## config.mk

```make
export PLATFORM = ihp-sg13g2
export DESIGN_NAME = host_bus_if
export DESIGN_NICKNAME = d
export VERILOG_FILES = /design/src/rtl/host_bus_pkg.sv /design/src/rtl/host_bus_fifo.sv /design/src/rtl/host_bus_if.sv
export SDC_FILE = /design/constraint.sdc
export NUM_CORES = 1
export LEC_CHECK = 0
export BUFFER_PORTS_ARGS = -buffer_cell sg13g2_buf_2
export CAP_MARGIN = 5
export CORE_MARGIN = 20
export CORE_UTILIZATION = 61
export CTS_CLUSTER_DIAMETER = 150
export DETAILED_ROUTE_END_ITERATION = 7
export PLACE_DENSITY = 0.87
export RECOVER_POWER = 50
export SLEW_MARGIN = 20
export SYNTH_ARGS = -nofsm -noshare
export SYNTH_HDL_FRONTEND = slang
export SYNTH_HIERARCHICAL = 1
export SYNTH_SLANG_ARGS = --single-unit
```

## constraint.sdc

```tcl
create_clock -name clk -period 2.59 [get_ports clk]
set_input_delay 0 -clock clk [delete_from_list [all_inputs] [get_ports clk]]
set_output_delay 0 -clock clk [all_outputs]
set_load 0.01 [all_outputs]
```

## src/rtl/host_bus_pkg.sv

```systemverilog
// Shared types and constants for the host bus interface.
// No logic; types only.
// Entry layout matches the write-queue output ordering {a0, dat}.
package host_bus_pkg;

    localparam int ENTRY_W = 9;
    localparam int TMO_W   = 8;

    typedef enum logic [1:0] {
        IDLE  = 2'd0,
        REQ   = 2'd1,
        WAIT  = 2'd2,
        DRIVE = 2'd3
    } rd_state_t;

    typedef struct packed {
        logic       a0;
        logic [7:0] dat;
    } wq_entry_t;

endpackage

```

## src/rtl/host_bus_fifo.sv

```systemverilog
// Synchronous FIFO with extra-bit pointers for full/empty.
// Latency: a pushed entry is visible at dout/!empty the cycle after the push.
// Backpressure: a push while full is dropped unless a pop happens the same cycle.
module host_bus_fifo #(
    parameter int WIDTH = 9,
    parameter int DEPTH = 4
) (
    input  logic             clk,
    input  logic             rst_x,
    input  logic             push,
    input  logic [WIDTH-1:0] din,
    input  logic             pop,
    output logic [WIDTH-1:0] dout,
    output logic             full,
    output logic             empty
);

    localparam int AW = $clog2(DEPTH);

    logic [AW:0]      wptr_q, wptr_d;
    logic [AW:0]      rptr_q, rptr_d;
    logic [WIDTH-1:0] mem_q [DEPTH];
    logic [WIDTH-1:0] mem_d [DEPTH];
    logic             do_push;
    logic             do_pop;

    assign empty   = (wptr_q == rptr_q);
    assign full    = (wptr_q[AW] != rptr_q[AW]) && (wptr_q[AW-1:0] == rptr_q[AW-1:0]);
    assign do_pop  = pop && !empty;
    // A pop frees the head slot in the same cycle, so a full FIFO can still take a push.
    assign do_push = push && (!full || do_pop);
    assign dout    = mem_q[rptr_q[AW-1:0]];

    always_comb begin
        mem_d  = mem_q;
        wptr_d = wptr_q;
        rptr_d = rptr_q;
        if (do_push) begin
            mem_d[wptr_q[AW-1:0]] = din;
            wptr_d                = wptr_q + 1'b1;
        end
        if (do_pop) begin
            rptr_d = rptr_q + 1'b1;
        end
    end

    always_ff @(posedge clk or negedge rst_x) begin
        if (!rst_x) begin
            wptr_q <= '0;
            rptr_q <= '0;
            for (int i = 0; i < DEPTH; i++) begin
                mem_q[i] <= '0;
            end
        end else begin
            wptr_q <= wptr_d;
            rptr_q <= rptr_d;
            mem_q  <= mem_d;
        end
    end

endmodule

```

## src/rtl/host_bus_if.sv

```systemverilog
// Asynchronous 8-bit host bus to core clock bridge: write queue plus read FSM.
// Latency: write entry visible 3 clk after wr_x rise is sampled; status read drives 3 clk after rd_x fall.
// Backpressure: core pops with wq_rdy; writes to a full queue are dropped and flagged on ovf.
module host_bus_if
    import host_bus_pkg::*;
#(
    parameter int FIFO_DEPTH = 4,
    parameter int RD_TIMEOUT = 15
) (
    input  logic       clk,
    input  logic       rst_x,
    input  logic       cs_x,
    input  logic       a0,
    input  logic       rd_x,
    input  logic       wr_x,
    input  logic [7:0] dat_i,
    output logic [7:0] dat_o,
    output logic       dat_oe,
    output logic       wq_vld,
    output logic       wq_a0,
    output logic [7:0] wq_dat,
    input  logic       wq_rdy,
    output logic       rd_req,
    input  logic       rd_vld,
    input  logic [7:0] rd_dat,
    input  logic [7:0] status,
    output logic       ovf,
    input  logic       ovf_clr
);

    localparam logic [TMO_W-1:0] TMO_LAST = TMO_W'(RD_TIMEOUT - 1);

    logic       cs_m_q, cs_s_q, a0_m_q, a0_s_q, rd_m_q, rd_s_q, wr_m_q, wr_s_q;
    logic [7:0] dat_m_q, dat_s_q;
    logic       cs_p_q, rd_p_q, wr_p_q;

    always_ff @(posedge clk or negedge rst_x) begin
        if (!rst_x) begin
            cs_m_q  <= 1'b1;
            cs_s_q  <= 1'b1;
            rd_m_q  <= 1'b1;
            rd_s_q  <= 1'b1;
            wr_m_q  <= 1'b1;
            wr_s_q  <= 1'b1;
            a0_m_q  <= 1'b0;
            a0_s_q  <= 1'b0;
            dat_m_q <= 8'h00;
            dat_s_q <= 8'h00;
            cs_p_q  <= 1'b1;
            rd_p_q  <= 1'b1;
            wr_p_q  <= 1'b1;
        end else begin
            cs_m_q  <= cs_x;
            cs_s_q  <= cs_m_q;
            rd_m_q  <= rd_x;
            rd_s_q  <= rd_m_q;
            wr_m_q  <= wr_x;
            wr_s_q  <= wr_m_q;
            a0_m_q  <= a0;
            a0_s_q  <= a0_m_q;
            dat_m_q <= dat_i;
            dat_s_q <= dat_m_q;
            cs_p_q  <= cs_s_q;
            rd_p_q  <= rd_s_q;
            wr_p_q  <= wr_s_q;
        end
    end

    // Edges are trusted only once the synchronisers and edge history hold real pin values,
    // so a strobe already low across reset release never looks like a fresh cycle.
    logic [2:0] boot_q, boot_d;
    logic       live;
    logic       wr_fall, wr_end, rd_fall;

    rd_state_t  state_q;
    wq_entry_t  cap_q, cap_d, push_dat_q, push_dat_d;
    logic       arm_q, arm_d, push_q, push_d, ovf_q, ovf_d;
    logic       rd_req_q, dat_oe_q;
    logic [7:0] dat_o_q;
    logic [TMO_W-1:0] tmo_q;

    wq_entry_t  head;
    logic       fifo_full, fifo_empty;

    assign live    = boot_q[2];
    assign wr_fall = live && wr_p_q && !wr_s_q && !cs_s_q;
    assign wr_end  = wr_s_q && !wr_p_q && !cs_p_q;
    assign rd_fall = live && rd_p_q && !rd_s_q && !cs_s_q && wr_s_q;

    always_comb begin
        boot_d = {boot_q[1:0], 1'b1};
        cap_d  = cap_q;
        if (!wr_s_q && !cs_s_q) begin
            cap_d = '{a0: a0_s_q, dat: dat_s_q};
        end
        arm_d = arm_q;
        if (wr_fall) begin
            arm_d = 1'b1;
        end
        if (wr_end || (cs_s_q && cs_p_q)) begin
            arm_d = 1'b0;
        end
        push_d     = wr_end && arm_q && (state_q == IDLE);
        push_dat_d = cap_q;
        ovf_d      = ovf_q;
        if (ovf_clr) begin
            ovf_d = 1'b0;
        end
        if (push_q && fifo_full && !wq_rdy) begin
            ovf_d = 1'b1;
        end
    end

    always_ff @(posedge clk or negedge rst_x) begin
        if (!rst_x) begin
            boot_q     <= 3'b000;
            cap_q      <= '0;
            arm_q      <= 1'b0;
            push_q     <= 1'b0;
            push_dat_q <= '0;
            ovf_q      <= 1'b0;
        end else begin
            boot_q     <= boot_d;
            cap_q      <= cap_d;
            arm_q      <= arm_d;
            push_q     <= push_d;
            push_dat_q <= push_dat_d;
            ovf_q      <= ovf_d;
        end
    end

    host_bus_fifo #(
        .WIDTH (ENTRY_W),
        .DEPTH (FIFO_DEPTH)
    ) u_fifo (
        .clk   (clk),
        .rst_x (rst_x),
        .push  (push_q),
        .din   (push_dat_q),
        .pop   (wq_rdy),
        .dout  (head),
        .full  (fifo_full),
        .empty (fifo_empty)
    );

    always_ff @(posedge clk or negedge rst_x) begin
        if (!rst_x) begin
            state_q  <= IDLE;
            rd_req_q <= 1'b0;
            dat_oe_q <= 1'b0;
            dat_o_q  <= 8'h00;
            tmo_q    <= '0;
        end else begin
            rd_req_q <= 1'b0;
            case (state_q)
                IDLE: begin
                    if (rd_fall) begin
                        if (a0_s_q) begin
                            state_q  <= DRIVE;
                            dat_o_q  <= status;
                            dat_oe_q <= 1'b1;
                        end else begin
                            state_q  <= REQ;
                            rd_req_q <= 1'b1;
                        end
                    end
                end
                REQ: begin
                    if (rd_s_q || cs_s_q) begin
                        state_q <= IDLE;
                    end else begin
                        state_q <= WAIT;
                        tmo_q   <= '0;
                    end
                end
                WAIT: begin
                    if (rd_s_q || cs_s_q) begin
                        state_q <= IDLE;
                    end else if (rd_vld) begin
                        state_q  <= DRIVE;
                        dat_o_q  <= rd_dat;
                        dat_oe_q <= 1'b1;
                    end else if (tmo_q == TMO_LAST) begin
                        state_q  <= DRIVE;
                        dat_o_q  <= 8'hFF;
                        dat_oe_q <= 1'b1;
                    end else begin
                        tmo_q <= tmo_q + 1'b1;
                    end
                end
                DRIVE: begin
                    if (rd_s_q || cs_s_q) begin
                        state_q  <= IDLE;
                        dat_oe_q <= 1'b0;
                    end
                end
                default: begin
                    state_q  <= IDLE;
                    dat_oe_q <= 1'b0;
                end
            endcase
        end
    end

    assign wq_vld = !fifo_empty;
    assign wq_a0  = head.a0;
    assign wq_dat = head.dat;
    assign rd_req = rd_req_q;
    assign dat_oe = dat_oe_q;
    assign dat_o  = dat_o_q;
    assign ovf    = ovf_q;

endmodule

```

==> qor.yml, run 1 <==
chipWidth_um: 156
path_clk_slew_ns: 0.04
cts_sinks: 113
io_pins: 54
start_util_pct: 62.8
portBuffers: 53
hold_viol_final: 0
routed_via_density: 6.24
drt_iter0_drc: 218
cp-end-kind: "register"
remaining_drc_errors: 0
fp-row-count: 30
n_tap_cell: 0
path_cells: "xor2_1 -> nor4_2 -> nor3_1 -> buf_1 -> mux2_1"
area_delta_synth_final_pct: 24.4
synth_cell_types: 33
r2r_end: "u_fifo/mem_q[1]"
violations: "max-fanout violations"
die_h_um: 156
final_layout_size_suffix_gt1_share_pct: 20.3
drt-pass1-iter-count: 5
synth_top_area_cell: "dfrbpq_1"
grt_pass1_vias: 3181
setup_viol: 0
synthDominantCellAreaShare_pct: 67.2
setup_tns_ns: 0
worstSkewPairLatency_ns: 0.42
synth_fp_nets: 348
hold_depth: 2
skew_ns: 0.0105
max-clock-path-buffers: 3
grt_max_degree: 17
grt_antenna_before_repair: 0
ys_warn_count: 4
fin_util_pct: 78.1
hold_end: "a0_m_q"
die_area_mm2: 0.0244
wl_per_cell_um: 28.3
max_stage_delay_ns: 0.37
grt_overflow: 0
critPathMaxFanout: 8
cts_buffers: 49
root_buffer: "buf_4"
slew_headroom_pct: 83.0
hp-class: "input port to register"
synth_area_leaders: "dfrbpq_1, mux2_1, mux4_1"
routed_wl_um: 13700
num-nets-final: 503
crit_type: "register to register"
ys_seq_area_share_pct: 67.2
cts_resized: 0
via_count: 3015
synth_cells: 315
fmax_mhz: 609
ys_seq_elements: 113
crit_arrival_ns: 1.94
antenna_left: 0
multi_input_area_mm2: 0.00247
reg2reg_slack_ns: 0.95
slew_violations: 0
fin_crit_sh_pct: 63.4
maxCapViolCount: 0
peakVddDrop_uv: 5370
grt_first_pass_wirelength_um: 21400
cp_data_required_time_ns: 2.89
hpwlAfterDp_um: 8580
coreArea_mm2: 0.0131
tritoncts: "done"
drv_fanout: 1
tightest_slew_ns: 0.427
start_kind: "register"
min_from: "a0"
crit_slowest_cell: "nor3_1"
gp_congestion: 0.491
syn_avg_cell_area_um2: 26.1
r2r_cells: 5
rsz0062_at_grt: "false"
grt_usage_pct: 7.90
ff_latch_area_mm2: 0.00554
p_leak_nw: 272
powerDensity_mw_per_mm2: 483
diodes: 0
synth_area_mm2: 0.00824
reg2reg_from: "u_fifo/rptr_q[1]"
fin_crit_ns: 1.64
fillers: 430
outcome: "finished with violations"
cts_htree_levels: 5
-- logic make-up after synthesis --
family | Yosys count | synth area share (%)
buffers and inverters | 27 | 2.73
multiplexers | 66 | 16.7
AO/OA/AOI/OAI | 20 | 2.36
flip-flops | 113 | 67.2
XOR/XNOR | 11 | 1.94
AND/OR/NAND/NOR | 77 | 8.94
other | 1 | 0.0881
-- flip-flops by register name, summed over array words and instances (netlist names), 2 cells and up --
signal         flops
tmo_q              8
boot_q             3
push_dat_q         9
u_fifo/mem_q      36
state_q            2
u_fifo/wptr_q      3
cap_q              9
dat_s_q            8
u_fifo/rptr_q      3
dat_m_q            8
dat_o              8
-- cell usage after synthesis --
cell	n
a21o_1	2
a21oi_1	12
a221oi_1	1
and2_1	1
and3_1	1
buf_1	4
buf_2	2
buf_4	5
buf_8	1
dfrbpq_1	113
inv_1	15
mux2_1	57
mux4_1	9
nand2_1	10
nand2b_1	2
nand2b_2	1
nand3_1	10
nand3b_1	2
nand4_1	4
nor2_1	19
nor2_2	1
nor2b_1	9
nor2b_2	1
nor3_1	5
nor3_2	3
nor4_1	2
nor4_2	2
o21ai_1	5
or2_1	1
or3_1	3
tiehi	1
xnor2_1	7
xor2_1	4
-- placed cells by master (no fill, tap or decap), drive strengths merged, types with 2 or more instances in the layout --
master	instances
mux2	57
nand3b	2
a21o	2
inv	30
xor2	4
nand2	10
nand4	4
buf	132
nor2	20
dlygate4sd3	33
nor2b	10
nand2b	3
o21ai	5
nor3	8
nor4	4
nand3	10
a21oi	12
xnor2	7
or3	3
dfrbpq	113
mux4	9
-- how the worst max path moves through the flow --
| stage | start | endpoint | slack [ns] |
|---|---|---|---|
| final | u_fifo/rptr_q[1] | u_fifo/mem_q[1] | 0.95 |
| after detailed placement | u_fifo/rptr_q[1] | u_fifo/mem_q[2] | 1.00 |
| after CTS | u_fifo/rptr_q[1] | u_fifo/mem_q[1] | 0.97 |
| after floorplan | u_fifo/rptr_q[0] | u_fifo/mem_q[18] | 1.50 |
| after global routing | u_fifo/rptr_q[1] | u_fifo/mem_q[1] | 0.86 |
| after global placement | u_fifo/rptr_q[1] | u_fifo/mem_q[8] | 1.10 |
-- final cells by class --
cell class / count / share of cell area [%]
Timing Repair Buffer: 116 / 11.9
Sequential cell: 113 / 54.0
Inverter: 15 / 0.797
Tie cell: 1 / 0.0708
Multi-Input combinational cell: 174 / 24.1
Clock inverter: 15 / 0.797
Clock buffer: 49 / 8.36
-- layer usage --
metal   part of all wire [%]  vias up  track usage [%]  routed length [µm]
Metal1                     -     1522                -                   -
Metal5                 0.037        -                0                   5
Metal2                    58     1373             22.4                7970
Metal3                    37      118             10.5                5100
Metal4                   4.4        2            0.171                 596
-- critical path: cells and delay by family (launching register included) --
kind                   cells  cell delay (ns)
flip-flops                 1             0.31
buffers and inverters      1             0.28
multiplexers               1             0.22
AND/OR/NAND/NOR            2             0.48
XOR/XNOR                   1             0.23
-- repair_timing --
item	in CTS	in global routing
setup buffers	0	0
setup endpoints to repair	0	0
hold buffers	32	1
hold endpoints to repair	40	1
-- power by group --
group | switching, W | total [W] | internal, W
Sequential | 0.000140 | 0.00284 | 0.00270
Clock | 0.000540 | 0.00147 | 0.000932
Combinational | 0.000239 | 0.000631 | 0.000392
Total | 0.000919 | 0.00495 | 0.00403
-- per-stage QoR --
stage	hold slack, ns	setup WS (ns)	instances	power [W]	cell area [µm²]
global route	0.000813	0.859	483	0.00511	10200
CTS	0.0185	0.974	482	0.00496	10300
finish	0.0390	0.947	483	0.00495	10200
global placement	0.0916	1.10	386	0.00343	8790
floorplan	0.0322	1.50	315	0.00325	8240
detailed placement	0.0911	1.00	386	0.00346	8790
(Power assumes the default switching activity.)
==> run 2, diff against run 1 <==
- CORE_UTILIZATION: 61 -> 51
- PLACE_DENSITY: 0.87 -> 0.77
- clock period: 2.59 -> 1.3 ns (I/O delays scaled with it)
==> qor.yml, run 2 (synthesized netlist as in run 1, its figures left out) <==
cts_buffers: 49  # unchanged
start_util_pct: 53.7  # was 62.8%
p_leak_nw: 383  # was 272 nW
maxCapViolCount: 0  # unchanged
pre_cts_ws_ns: 0.0659  # was 1.00 ns
critPathMaxFanout: 8  # unchanged
routed_via_density: 5.87  # was 6.24
path_clk_slew_ns: 0.04  # about the same
via_count: 2980  # was 3015
hold_viol_final: 0  # unchanged
portBuffers: 53  # unchanged
top_register: "u_fifo/mem_q"  # unchanged
switchingPower_w: 0.00183  # was 0.000919 W
fmax_mhz: 797  # was 609 MHz
grt_max_degree: 17  # unchanged
layout_common_cells: "dfrbpq_1, mux2_1, buf_2"  # was dfrbpq_1, mux2_1, buf_1
hp-class: "input port to register"  # unchanged
grt_usage_pct: 6.68  # was 7.90%
worstSkewPairLatency_ns: 0.43  # was 0.42 ns
crit_type: "register to register"  # unchanged
hpwlAfterDp_um: 8500  # was 8580 µm
crit_arrival_ns: 1.56  # was 1.94 ns
wl_metal3_um: 5130  # was 5100 µm
rsz0062_at_grt: "true"  # was false
violations: "max-fanout violations"  # unchanged
coreArea_mm2: 0.0153  # was 0.0131 mm²
start_kind: "register"  # unchanged
gp_congestion: 0.490  # was 0.491
hold_slack_ns: 0.0421  # was 0.0390 ns
routed-wl-metal4_um: 367  # was 596 µm
tightest_slew_ns: 0.278  # was 0.427 ns
power.share.clock_pct: 29.3  # was 29.8%
n_tap_cell: 0  # unchanged
top_regs: "u_fifo/mem_q (36), cap_q (9), push_dat_q (9)"  # unchanged
p_sw_share_pct: 18.3  # was 18.6%
final_common_cell: "dfrbpq_1"  # unchanged
slew_headroom_pct: 88.9  # was 83.0%
chipWidth_um: 167  # was 156 µm
slew_violations: 0  # unchanged
cp_data_required_time_ns: 1.61  # was 2.89 ns
drt-pass1-iter-count: 4  # was 5
drv_fanout: 1  # unchanged
cp-end-kind: "register"  # unchanged
fin_crit_sh_pct: 96.5  # was 63.4%
wl_per_cell_um: 26.5  # was 28.3 µm
grt_first_pass_wirelength_um: 21100  # was 21400 µm
grt_overflow: 0  # unchanged
largest_register_ffs: 36  # unchanged
die_h_um: 167  # was 156 µm
remaining_drc_errors: 0  # unchanged
cts_sinks: 113  # unchanged
root_buffer: "buf_4"  # unchanged
max-clock-path-buffers: 3  # unchanged
finalInstanceArea_mm2: 0.0106  # was 0.0102 mm²
setup_viol: 0  # unchanged
io_pins: 54  # unchanged
antenna_left: 0  # unchanged
pwr-share-comb_pct: 14.3  # was 12.8%
outcome: "finished with violations"  # unchanged
cts_htree_levels: 5  # unchanged
num-nets-final: 528  # was 503
final_layout_size_suffix_gt1_share_pct: 24.0  # was 20.3%
powerDensity_mw_per_mm2: 939  # was 483 mW/mm²
dpl-instance-area_mm2: 0.00889  # was 0.00879 mm²
place_inst: 397  # was 386
die_area_mm2: 0.0279  # was 0.0244 mm²
area_delta_synth_final_pct: 28.9  # was 24.4%
peakVddDrop_uv: 8870  # was 5370 µV
cellInternalPower_w: 0.00814  # was 0.00403 W
grt_pass1_vias: 3190  # was 3181
drt_iter0_drc: 90  # was 218
worst_slack_ns: 0.0451  # was 0.947 ns
wl_metal2_um: 7960  # was 7970 µm
grt_antenna_before_repair: 0  # unchanged
routed_wl_um: 13500  # was 13700 µm
diodes: 0  # unchanged
fp-row-count: 32  # was 30
skew_ns: 0.00801  # was 0.0105 ns
seqPwrFrac_pct: 56.3  # was 57.5%
fin_cells: 508  # was 483
fin_crit_ns: 1.25  # was 1.64 ns
tritoncts: "done"  # unchanged
run 2: changes by cell type in the layout (fill, tap and decap cells not counted), sizes merged:
cell / previous run / this run
dlygate4sd3: 33 / 42
buf: 132 / 148
run 2: metrics by stage:
stage | TNS (ns) | total power (W) | util [%]
after floorplan | 0 | 0.00648 | -
after global placement | 0 | 0.00686 | 58.0
after detailed placement | 0 | 0.00692 | 58.0
after CTS | 0 | 0.00993 | 67.6
after global routing | -0.142 | 0.0104 | 69.3
final | 0 | 0.00997 | 69.3
run 2: layer usage:
| metal | vias to the layer above | GRT usage [%] | part of all wire, % |
|---|---|---|---|
| Metal1 | 1580 | - | - |
| Metal2 | 1349 | 18.5 | 59 |
| Metal3 | 51 | 9.33 | 38 |
| Metal4 | 0 | 0 | 2.7 |
| Metal5 | - | 0 | 0 |
run 2: repair_timing:
action,in CTS,in global routing
setup buffers,0,5
endpoints found under the setup margin,10,29
endpoints found under the hold margin,46,10
pin swaps,0,1
gates resized for setup,5,11
hold buffers,32,10
run 2: final timing paths:
path / slack [ns] / startpoint / depth (start not counted) / end
max in group asynchronous: 0.51 / rst_x / 4 / dat_o[3]
setup / recovery: 0.05 / u_fifo/wptr_q[0] / 5 / u_fifo/mem_q[9]
min in group asynchronous: 0.26 / rst_x / 2 / dat_s_q[1]
setup reg to reg: 0.05 / u_fifo/wptr_q[0] / 5 / u_fifo/mem_q[9]
hold reg to reg: 0.19 / dat_m_q[4] / 0 / dat_s_q[4]
hold / removal: 0.04 / cs_x / 3 / cs_m_q
run 2: power by group through the flow:
stage	sequential, W	clock [W]	combinational (W)
floorplan	0.00560	0	0.000882
global placement	0.00563	0	0.00123
detailed placement	0.00565	0	0.00127
CTS	0.00561	0.00295	0.00136
global route	0.00566	0.00316	0.00154
finish	0.00562	0.00292	0.00143
run 2: layout make-up:
| class | instances | area, µm² |
|---|---|---|
| flip-flops and latches | 113 | 5540 |
| fillers | 643 | 4710 |
| multi-input cells | 174 | 2470 |
| repair buffers | 141 | 1580 |
| clock buffers | 49 | 856 |
| clock inverters | 15 | 81.6 |
| inverters | 15 | 81.6 |
| tie cells | 1 | 7.26 |
run 2: critical path, cell delays in order (launching register included):
cell	delay, ns
dfrbpq_1	0.24
xor2_1	0.18
nor4_2	0.11
nor4_1	0.21
buf_4	0.22
mux2_1	0.18
==> run 3, diff against run 2 <==
- BUFFER_PORTS_ARGS: -buffer_cell sg13g2_buf_2 -> not set
- CORE_UTILIZATION: 51 -> 54
- DONT_BUFFER_PORTS: not set -> 1
- HOLD_SLACK_MARGIN: not set -> 0.06
- PLACE_DENSITY: 0.77 -> 0.85
==> qor.yml, run 3 (synthesized netlist as in run 1, its figures left out) <==
start_kind: "register"  # unchanged
area_delta_synth_final_pct: 21.0  # was 28.9%
die_h_um: 163  # was 167 µm
chipWidth_um: 163  # was 167 µm
setup_viol: 0  # unchanged
n_tap_cell: 0  # unchanged
fp-row-count: 31  # was 32
routed_via_density: 6.24  # was 5.87
drv_fanout: 1  # unchanged
skew_ns: 0.0121  # was 0.00801 ns
p_sw_share_pct: 17.8  # was 18.3%
cp_data_required_time_ns: 1.60  # was 1.61 ns
gp_congestion: 0.479  # was 0.490
remaining_drc_errors: 0  # unchanged
seqPwrFrac_pct: 58.0  # was 56.3%
num-nets-final: 454  # was 528
io_pins: 54  # unchanged
wl_per_cell_um: 28.2  # was 26.5 µm
fin_crit_sh_pct: 94.5  # was 96.5%
fmax_mhz: 814  # was 797 MHz
grt_usage_pct: 6.48  # was 6.68%
critPathMaxFanout: 8  # unchanged
cts_sinks: 113  # unchanged
cp-end-kind: "register"  # unchanged
top_regs: "u_fifo/mem_q (36), cap_q (9), push_dat_q (9)"  # unchanged
start_util_pct: 57.2  # was 53.7%
hold_viol_final: 113  # was 0
power.share.clock_pct: 29.9  # was 29.3%
crit_type: "register to register"  # unchanged
setup_tns_ns: 0  # unchanged
final_layout_size_suffix_gt1_share_pct: 14.5  # was 24.0%
worst_slack_ns: 0.0719  # was 0.0451 ns
grt_overflow: 0  # unchanged
slew_headroom_pct: 88.5  # was 88.9%
outcome: "finished with violations"  # unchanged
hold_slack_ns: -0.318  # was 0.0421 ns
hpwlAfterDp_um: 7330  # was 8500 µm
crit_arrival_ns: 1.53  # was 1.56 ns
critPathBufInv: 1  # unchanged
cellInternalPower_w: 0.00797  # was 0.00814 W
tightest_slew_ns: 0.287  # was 0.278 ns
max_stage_delay_ns: 0.29  # was 0.24 ns
pwr-share-comb_pct: 12.1  # was 14.3%
diodes: 0  # unchanged
maxCapViolCount: 0  # unchanged
path_clk_slew_ns: 0.04  # about the same
layout_common_cells: "dfrbpq_1, mux2_1, dlygate4sd3_1"  # was dfrbpq_1, mux2_1, buf_2
reg2reg_from: "u_fifo/rptr_q[1]"  # was u_fifo/wptr_q[0]
root_buffer: "buf_4"  # unchanged
die_area_mm2: 0.0267  # was 0.0279 mm²
via_count: 2710  # was 2980
cts_buffers: 49  # unchanged
r2r_end: "u_fifo/mem_q[25]"  # was u_fifo/mem_q[9]
p_leak_nw: 363  # was 383 nW
antenna_left: 0  # unchanged
tritoncts: "done"  # unchanged
fin_crit_ns: 1.23  # was 1.25 ns
switchingPower_w: 0.00172  # was 0.00183 W
portBuffers: 0  # was 53
crit_slowest_cell: "nor4_2"  # was dfrbpq_1
path_cells: "xor2_1 -> nor4_2 -> or3_1 -> buf_8 -> mux2_1"  # was xor2_1 -> nor4_2 -> nor4_1 -> buf_4 -> mux2_1
pre_cts_ws_ns: 0.0652  # was 0.0659 ns
cts_htree_levels: 5  # unchanged
worstSkewPairLatency_ns: 0.42  # was 0.43 ns
grt_pass1_vias: 2901  # was 3190
largest_register_ffs: 36  # unchanged
violations: "negative hold slack, max-fanout violations"  # was max-fanout violations
r2r_cells: 5  # unchanged
drt-pass1-iter-count: 4  # unchanged
hp-class: "input port to asynchronous set/reset pin"  # was input port to register
final_common_cell: "dfrbpq_1"  # unchanged
critical_path.top_delay_family: "simple AND/OR/NAND/NOR gates"  # unchanged
max-clock-path-buffers: 3  # unchanged
routed_wl_um: 12200  # was 13500 µm
grt_first_pass_wirelength_um: 19400  # was 21100 µm
top_register: "u_fifo/mem_q"  # unchanged
slew_violations: 0  # unchanged
grt_antenna_before_repair: 0  # unchanged
coreArea_mm2: 0.0144  # was 0.0153 mm²
peakVddDrop_uv: 15500  # was 8870 µV
cts_hold_buf: 43  # was 32
rsz0062_at_grt: "false"  # was true
reg2reg_slack_ns: 0.07  # was 0.05 ns
grt_max_degree: 114  # was 17
powerDensity_mw_per_mm2: 973  # was 939 mW/mm²
drt_iter0_drc: 157  # was 90
## run 3: metal layers
metal   global-route usage [%]  up-vias  part of all wire, %  wire [µm]
Metal1                       -     1429                    -          -
Metal5                       0        -                    0          0
Metal2                    17.8     1230                   58       7140
Metal4                       0        0                  1.9        237
Metal3                    9.18       51                   40       4850
## run 3: stage by stage
step                instances  hold WS (ns)  total power, W  instance area, µm²  util, %
floorplan                 315        0.0322         0.00648                8240        -
global placement          325        0.0324         0.00667                8290     57.5
detailed placement        325        0.0324         0.00673                8290     57.5
CTS                       432        -0.274         0.00973                9940     69.1
global route              434        -0.309          0.0101                9960     69.2
finish                    434        -0.318         0.00969                9960     69.2
## run 3: worst register-to-register path, stage delays in order (launching register included)
cell and delay (ns):
dfrbpq_1 0.20, xor2_1 0.13, nor4_2 0.29, or3_1 0.23, buf_8 0.12, mux2_1 0.15
## run 3: how the worst max path moves through the flow
stage	cells after the start	start	end	slack [ns]
floorplan	6	u_fifo/rptr_q[0]	u_fifo/mem_q[18]	0.21
global placement	5	tmo_q[2]	dat_o[1]	0.11
detailed placement	5	tmo_q[2]	dat_o[0]	0.07
CTS	3	u_fifo/rptr_q[0]	wq_dat[3]	0.05
global route	5	u_fifo/rptr_q[1]	wq_vld	0.003
finish	5	u_fifo/rptr_q[1]	u_fifo/mem_q[25]	0.07
## run 3: area by class of cell
type / instances / area [µm²]
sequential: 113 / 5540
fill: 570 / 4440
multi-input combinational: 174 / 2470
timing repair buffer: 67 / 931
clock buffer: 49 / 856
clock inverter: 15 / 81.6
inverter: 15 / 81.6
tie: 1 / 7.26
## run 3: repair_timing
item	CTS	global route
endpoints found under the hold margin	151	113
resized for setup	4	1
pin swaps	0	1
endpoints found under the setup margin	8	11
setup buffers	0	0
## run 3: power by group through the flow
stage / combinational, W / clock (W) / sequential (W)
2_1_floorplan: 0.000882 / 0 / 0.00560
3_5_place_dp: 0.00107 / 0 / 0.00566
6_report: 0.00117 / 0.00290 / 0.00562
5_1_grt: 0.00124 / 0.00315 / 0.00566
4_1_cts: 0.00117 / 0.00294 / 0.00562
3_3_place_gp: 0.00103 / 0 / 0.00565
